<file path="config.mk">
export PLATFORM = ihp-sg13g2
export DESIGN_NAME = prio_arbiter
export DESIGN_NICKNAME = d
export VERILOG_FILES = /design/src/rtl/prio_pkg.sv /design/src/rtl/prio_enc_core.sv /design/src/rtl/prio_arbiter.sv
export SDC_FILE = /design/constraint.sdc
export NUM_CORES = 1
export LEC_CHECK = 0
export BUFFER_PORTS_ARGS = -buffer_cell sg13g2_buf_4
export CAP_MARGIN = 15
export CORE_AREA = 17 17 80 83
export CTS_CLUSTER_DIAMETER = 40
export DETAILED_ROUTE_END_ITERATION = 12
export DIE_AREA = 0 0 97 100
export PLACE_DENSITY = 0.64
export SKIP_CTS_REPAIR_TIMING = 1
export SYNTH_ARGS = -nofsm -noshare
export SYNTH_HDL_FRONTEND = slang
export SYNTH_HIERARCHICAL = 1
export SYNTH_SLANG_ARGS = --single-unit
</file>
<file path="constraint.sdc">
create_clock -name clk -period 2.8 [get_ports clk]
set_input_delay 0.14 -clock clk [delete_from_list [all_inputs] [get_ports clk]]
set_output_delay 0.14 -clock clk [all_outputs]
set_load 0.02 [all_outputs]
</file>
<file path="src/rtl/prio_pkg.sv">
// Shared types and helpers for the priority arbiter.
package prio_pkg;

  typedef enum logic {
    MODE_FIXED = 1'b0,
    MODE_RR    = 1'b1
  } arb_mode_e;

  localparam int MAX_N = 64;

  // Wide one-hot; callers slice the low N bits.
  function automatic logic [MAX_N-1:0] idx_to_oh(input int unsigned idx);
    return {{(MAX_N-1){1'b0}}, 1'b1} << idx;
  endfunction

endpackage

</file>
<file path="src/rtl/prio_enc_core.sv">
// Combinational lowest-set-bit encoder.
module prio_enc_core #(
  parameter int N = 8,
  localparam int IW = $clog2(N)
) (
  input  logic [N-1:0]  req,
  output logic [IW-1:0] idx,
  output logic          found
);

  // Scan downward so the lowest set bit is the last one written.
  always_comb begin
    idx   = '0;
    found = 1'b0;
    for (int i = N - 1; i >= 0; i--) begin
      if (req[i]) begin
        idx   = IW'(i);
        found = 1'b1;
      end
    end
  end

endmodule

</file>
<file path="src/rtl/prio_arbiter.sv">
// Registered N-input arbiter, fixed-priority or round-robin, with a
// valid/ready grant handshake.
module prio_arbiter
  import prio_pkg::*;
#(
  parameter int N = 8,
  localparam int IW = $clog2(N)
) (
  input  logic            clk,
  input  logic            rst,
  input  logic [N-1:0]    req,
  input  arb_mode_e       mode,
  input  logic            gnt_ready,
  output logic            gnt_valid,
  output logic [IW-1:0]   gnt_idx,
  output logic [N-1:0]    gnt_oh
);

  logic [IW-1:0]    ptr;
  logic [N-1:0]     req_masked;
  logic [IW-1:0]    m_idx;
  logic [IW-1:0]    u_idx;
  logic             m_found;
  logic             u_found;
  logic [IW-1:0]    win_idx;
  logic [MAX_N-1:0] win_oh_wide;
  logic             load;
  logic             accept;

  assign load   = !gnt_valid || gnt_ready;
  assign accept = gnt_valid && gnt_ready;

  always_comb begin
    req_masked = '0;
    for (int i = 0; i < N; i++) begin
      req_masked[i] = req[i] && (i >= int'(ptr));
    end
  end

  prio_enc_core #(.N(N)) u_enc_masked (
    .req   (req_masked),
    .idx   (m_idx),
    .found (m_found)
  );

  prio_enc_core #(.N(N)) u_enc_full (
    .req   (req),
    .idx   (u_idx),
    .found (u_found)
  );

  // Nothing at or above ptr falls back to the lowest requester (wrap).
  always_comb begin
    win_idx = u_idx;
    if (mode == MODE_RR && m_found) begin
      win_idx = m_idx;
    end
  end

  assign win_oh_wide = idx_to_oh(int'(win_idx));

  always_ff @(posedge clk or negedge rst) begin
    if (!rst) begin
      gnt_valid <= 1'b0;
      gnt_idx   <= '0;
      gnt_oh    <= '0;
    end else if (load) begin
      gnt_valid <= u_found;
      gnt_idx   <= u_found ? win_idx : '0;
      gnt_oh    <= u_found ? win_oh_wide[N-1:0] : '0;
    end
  end

  // Advances off the grant being retired, not the one being issued.
  always_ff @(posedge clk or negedge rst) begin
    if (!rst) begin
      ptr <= '0;
    end else if (accept && mode == MODE_RR) begin
      ptr <= (gnt_idx == IW'(N - 1)) ? '0 : gnt_idx + IW'(1);
    end
  end

endmodule
</file>
# ---- Word-level counts from Yosys, hierarchy flattened
# Cells that the tools add are included.
dict set report word_totals {
  ff_bits 15
  out_inout_bits 12
  in_bits 12
  wordCells 60
}
dict set report classes {
  muxes 34
  n_lt_le_gt_ge 7
  shift 1
  n_reduce_logical 12
  n_addsub 1
  eq_ne 1
}
# op n
set ops {}
lappend ops {{$mux W3} 18}
lappend ops {{$mux W1} 15}
lappend ops {{$logic_and A1 B1 Y1} 10}
lappend ops {{$ge A3 B3 Y1 const A} 3}
lappend ops {{$mux W8} 1}
lappend ops {{$shl A1 B3 Y8 const A} 1}
lappend ops {{$ge A1 B3 Y1 const A} 2}
lappend ops {{$ge A2 B3 Y1 const A} 2}
lappend ops {{$add A3 B1 Y3 const B} 1}
lappend ops {{$eq A3 B3 Y1 const B} 1}
lappend ops {{$logic_not A1 Y1} 1}
lappend ops {{$logic_or A1 B1 Y1} 1}

# ---- Logic depth before layout (Yosys ltp)
dict set report depth {
  word_depth 13
  ltp_mapped 9
  ltp_nobuf 9
}

# ---- Hierarchy
# Netlist, hierarchy kept.
# mod seq_area_each_um2 area_per_inst_um2 instances cells_each
set modules_own_cells {}
lappend modules_own_cells {prio_arbiter 734.8 1406.1 1 88}
lappend modules_own_cells {prio_enc_core 0.0 154.2 2 16}

# ---- Least setup slack after synthesis
# OpenSTA, ideal clock, no wires.
dict set report synth_path {
  kind {register to register}
  startpoint {reg ptr[2]}
  endpoint {reg gnt_oh[6]}
  setup_ps 128
  path_stages_with_launch 9
  required_ps 2672
  n_path_buf 0
  synth_period_minus_slack_ps 1232
  arrival_ps 1104
  setup_slack_ps 1568
  cell_sequence {dfrbpq_1 nand3_1 and2_1 nor4_2 nand2_1 nand2_2 nand3b_1 a21o_1 o21ai_1}
}
dict set report synth_between {
  elab_chain_cells 13
  word_cells_on_any_way 32
  cone_classes {7 x order compare; 1 x shift; 16 x mux; 8 x reduce/logical}
}
# element line_no
set synth_lines {}
lappend synth_lines {{start, declared} prio_arbiter.sv:19} ;# logic [IW-1:0] ptr;
lappend synth_lines {{start signal, assigned} prio_arbiter.sv:79} ;# ptr <= (gnt_idx == IW'(N - 1)) ? '0 : gnt_idx + IW'(1);
lappend synth_lines {{$ge A3 B3 Y1} prio_arbiter.sv:36} ;# req_masked[i] = req[i] && (i >= int'(ptr));
lappend synth_lines {{$logic_and A1 B1 Y1} prio_arbiter.sv:36}
lappend synth_lines {{via req_masked[6]} prio_arbiter.sv:20} ;# logic [N-1:0] req_masked;
lappend synth_lines {{$mux W1 (7 in a row)} prio_enc_core.sv:16} ;# if (req[i]) begin
lappend synth_lines {{via m_found} prio_arbiter.sv:23} ;# logic m_found;
lappend synth_lines {{$logic_and A1 B1 Y1} prio_arbiter.sv:55} ;# if (mode == MODE_RR && m_found) begin
lappend synth_lines {{$mux W3} prio_arbiter.sv:55}
lappend synth_lines {{$shl A1 B3 Y8} prio_pkg.sv:13} ;# return {{(MAX_N-1){1'b0}}, 1'b1} << idx;
lappend synth_lines {{$mux W8} prio_arbiter.sv:70} ;# gnt_oh <= u_found ? win_oh_wide[N-1:0] : '0;
lappend synth_lines {{end signal, assigned} prio_arbiter.sv:70}
lappend synth_lines {{end, declared} prio_arbiter.sv:16} ;# output logic [N-1:0] gnt_oh
# The timed path passes the listed nets, and every way through them passes these cells.
# A chain may end at the register's enable or synchronous reset.

# ---- Final worst setup path
dict set report layout_path {
  startpoint {reg ptr[1]}
  endpoint {reg gnt_oh[1]}
}
dict set report layout_between {
  word_cells_on_any_way 32
  cone_classes {7 x order compare; 1 x shift; 16 x mux; 8 x reduce/logical}
}
# element line_no
set layout_rtl {}
lappend layout_rtl {{$ge A1 B3 Y1} prio_arbiter.sv:36}
lappend layout_rtl {{$logic_and A1 B1 Y1} prio_arbiter.sv:36}
lappend layout_rtl {{via req_masked[0]} prio_arbiter.sv:20}
lappend layout_rtl {{$mux W1} prio_enc_core.sv:16}
lappend layout_rtl {{via m_found} prio_arbiter.sv:23}
lappend layout_rtl {{$logic_and A1 B1 Y1} prio_arbiter.sv:55}
lappend layout_rtl {{$mux W3} prio_arbiter.sv:55}
lappend layout_rtl {{$shl A1 B3 Y8} prio_pkg.sv:13}
lappend layout_rtl {{$mux W8} prio_arbiter.sv:70}
# The timed path passes the listed nets, and every way through them passes these cells.

==> qor.csv <==
metric,value,unit
status,"complete, no violations",
vias in the first global route,888,
Fillers,216,
WHS,0.159,ns
Critical Path Fanout Max,7,
Sink Count,15,
WL Metal2,1.87,mm
R2R setup slack,1.26,ns
total number of vias,910,
Via density,5.99,
GP Congestion,0.467,
post-route setup TNS,0,ns
dpl cells,146,
Flop pwr share,58.2,%
FP Rows,16,
post-synthesis sequential area ratio,42.9,%
CP startpoint kind,flip-flop,
Crit path max-delay family,simple AND/OR/NAND/NOR gates,
Final Non-Filler Cells,152,
cts bufs inserted,5,
global-route wire length before repair,5.53,mm
f_max,0.649,GHz
WS Path Type,reg -> reg,
max-fanout violation count,0,
crit-path most repeated cell,nand2_2,
Area Overhead vs Synth,23.6,%
top cell type's share of synthesized area,42.9,%
die area,9700,sq um
synth unique cells,25,
width of the chip,97,um
relative slew slack,89.8,%
largest net degree at the start of global routing,9,
part of the power in combinational logic,27.7,%
Worst path slowest cell,nor4_1,
top-count cell post-synth,o21ai_1,
router iterations before antenna repair,4,
reg-to-reg startpoint,ptr[1]$_DFFE_PN0P_,
WL Metal4,72,um
fraction of layout cells with a size suffix above 1,25.7,%
Area contributors post-synth,"dfrbpq_1 (43%), o21ai_1 (11%), nand2_1 (7.6%)",
max-slew violations,0,
CTS root buf,buf_2,
final net count,165,
top_reg_cell synth,dfrbpq_1,
"wirelength, routed",3.45,mm
synth warn,5,
list of most frequent post-synthesis cells,"o21ai_1 (21), nand2_1 (18), dfrbpq_1 (15), inv_1 (9), nor2b_1 (8)",
Mapped Avg Cell Area,14.3,sq um
CP Buf/Inv Count,1,
Synth Net Count,132,
Power per Cell Area,298,nW/um^2
final hold viol count,0,
routed len/inst,22.7,um
quantity of I/O buffers inserted on ports,23,
Clock Pin Slew Worst Setup and Hold Paths,0.06,ns
total global routing overflow,0,
crit end category,flip-flop,
"Core Util, Final",56.2,%
Layout Skew,0.0151,ns
Tot Pwr,631,uW
hpwl dp,2.82,mm
Max Cap Viol,0,
DRC,0,
Int Power,460,uW
Mapped Cells,120,
worst-margin pin slew,0.255,ns
1st-iter DRT viols,60,
Worst Hold Class,in -> async,
Critical Path Max Stage Delay,0.27,ns
CTS tree,built,
antenna-violating nets left,0,
n_diodes,0,
DIE HEIGHT,100,um
worst path cell trace,"nor4_1, or2_1, nor2b_2, nand2_1, nand2_2, buf_1, nand2_2, nand3_1, o21ai_1",
Worst-Skew Late Latency,0.19,ns
cell count of the worst reg-to-reg path,9,
VDD IR max,0.00245,V
worst reg2reg path endpoint,gnt_oh[1]$_DFFE_PN0P_,
Tot GR Track Use,5.43,%
H-tree levels,2,
Initial Util,45.4,%
"buffers from clock root to sink, at most",2,
Leakage,116,nW
dominant cell type by area after synthesis,dfrbpq_1,
Tapcells,0,
Metal3 WL,1.51,mm
Final Critical Period,1.54,ns
Clock Power Share,14.1,%
fin crit share,55.1,%
Netlist Area Pre-Place,1710,sq um
Worst Path Arrival,1.59,ns
final setup violation count,0,
Yosys reg bits,15,
IO Pins,24,
Worst Path Required,2.85,ns
Switching Fraction,27.2,%
core area,3770,sq um
initial antenna violation count,0,
unrepaired setup endpoints after global routing,no,
switching pwr,172,uW
==> layout make-up <==
cell class	count	area (sq um)	area share, %
clock buffers	5	45.4	2.14
clock inverters	1	5.44	0.257
repair buffers	27	363	17.1
multi-input cells	95	922	43.5
inverters	9	49.0	2.31
flip-flops and latches	15	735	34.7
==> power by group through the flow <==
| stage | Clock (mW) | Sequential [mW] | Combinational [mW] |
|---|---|---|---|
| floorplan | 0 | 0.380 | 0.0935 |
| global placement | 0 | 0.370 | 0.173 |
| detailed placement | 0 | 0.372 | 0.174 |
| CTS | 0.0923 | 0.368 | 0.176 |
| global route | 0.101 | 0.373 | 0.192 |
| finish | 0.0888 | 0.368 | 0.175 |
==> worst max-delay path by stage <==
| stage | endpoint | slack, ns | cells past startpoint | from |
|---|---|---|---|---|
| 5_1_grt | gnt_oh[1]$_DFFE_PN0P_ | 1.10 | 9 | ptr[1]$_DFFE_PN0P_ |
| 4_1_cts | gnt_oh[2]$_DFFE_PN0P_ | 1.26 | 9 | ptr[1]$_DFFE_PN0P_ |
| 3_3_place_gp | gnt_oh[5]$_DFFE_PN0P_ | 1.30 | 9 | ptr[2]$_DFFE_PN0P_ |
| 3_5_place_dp | gnt_oh[7]$_DFFE_PN0P_ | 1.30 | 9 | ptr[2]$_DFFE_PN0P_ |
| 6_report | gnt_oh[1]$_DFFE_PN0P_ | 1.26 | 9 | ptr[1]$_DFFE_PN0P_ |
| 2_1_floorplan | gnt_oh[6]$_DFFE_PN0P_ | 1.57 | 8 | ptr[2]$_DFFE_PN0P_ |
==> cells in the final DEF (no fill, tap or decap), types with 2 or more instances in the layout <==
master and count:
or2_1 2, dfrbpq_1 15, inv_1 10, o21ai_1 21, nor2b_1 8, nand2b_1 2, nor4_2 2, nand4_1 2
nor3_1 5, a21o_1 3, buf_4 23, a21oi_1 4, nor2_1 4, nand3_1 5, nand2_1 18, nand2_2 2
and2_1 4, mux2_2 2, a22oi_1 2, nor2b_2 3, buf_2 5, nor2_2 2, buf_1 4
==> through the flow <==
stage / area [sq um] / setup slack, ns
after global routing: 2120 / 1.10
after CTS: 2120 / 1.26
after detailed placement: 2070 / 1.30
after global placement: 2070 / 1.30
final: 2120 / 1.26
after floorplan: 1710 / 1.57
==> registers in the layout, indices dropped and copies added, names as in the netlist <==
name and cells:
gnt_oh 8, gnt_idx 3, ptr 3, gnt_valid 1
==> cells by family (layout without fill, tap and decap cells) <==
| family | count (synthesis) | count (layout) | share of synthesized area [%] |
|---|---|---|---|
| AND/OR/NAND/NOR | 61 | 61 | 33.0 |
| AO/OA/AOI/OAI | 30 | 30 | 16.7 |
| flip-flops | 15 | 15 | 42.9 |
| buffers and inverters | 10 | 42 | 3.39 |
| XOR/XNOR | 2 | 2 | 1.69 |
| multiplexers | 2 | 2 | 2.33 |
==> layer usage <==
layer	vias to the layer above	track usage (%)	part of all wire, %
Metal1	486	-	-
Metal2	405	14.0	54
Metal3	19	8.51	44
Metal4	0	0	2.1
Metal5	-	0	0
(Power assumes the default switching activity.)
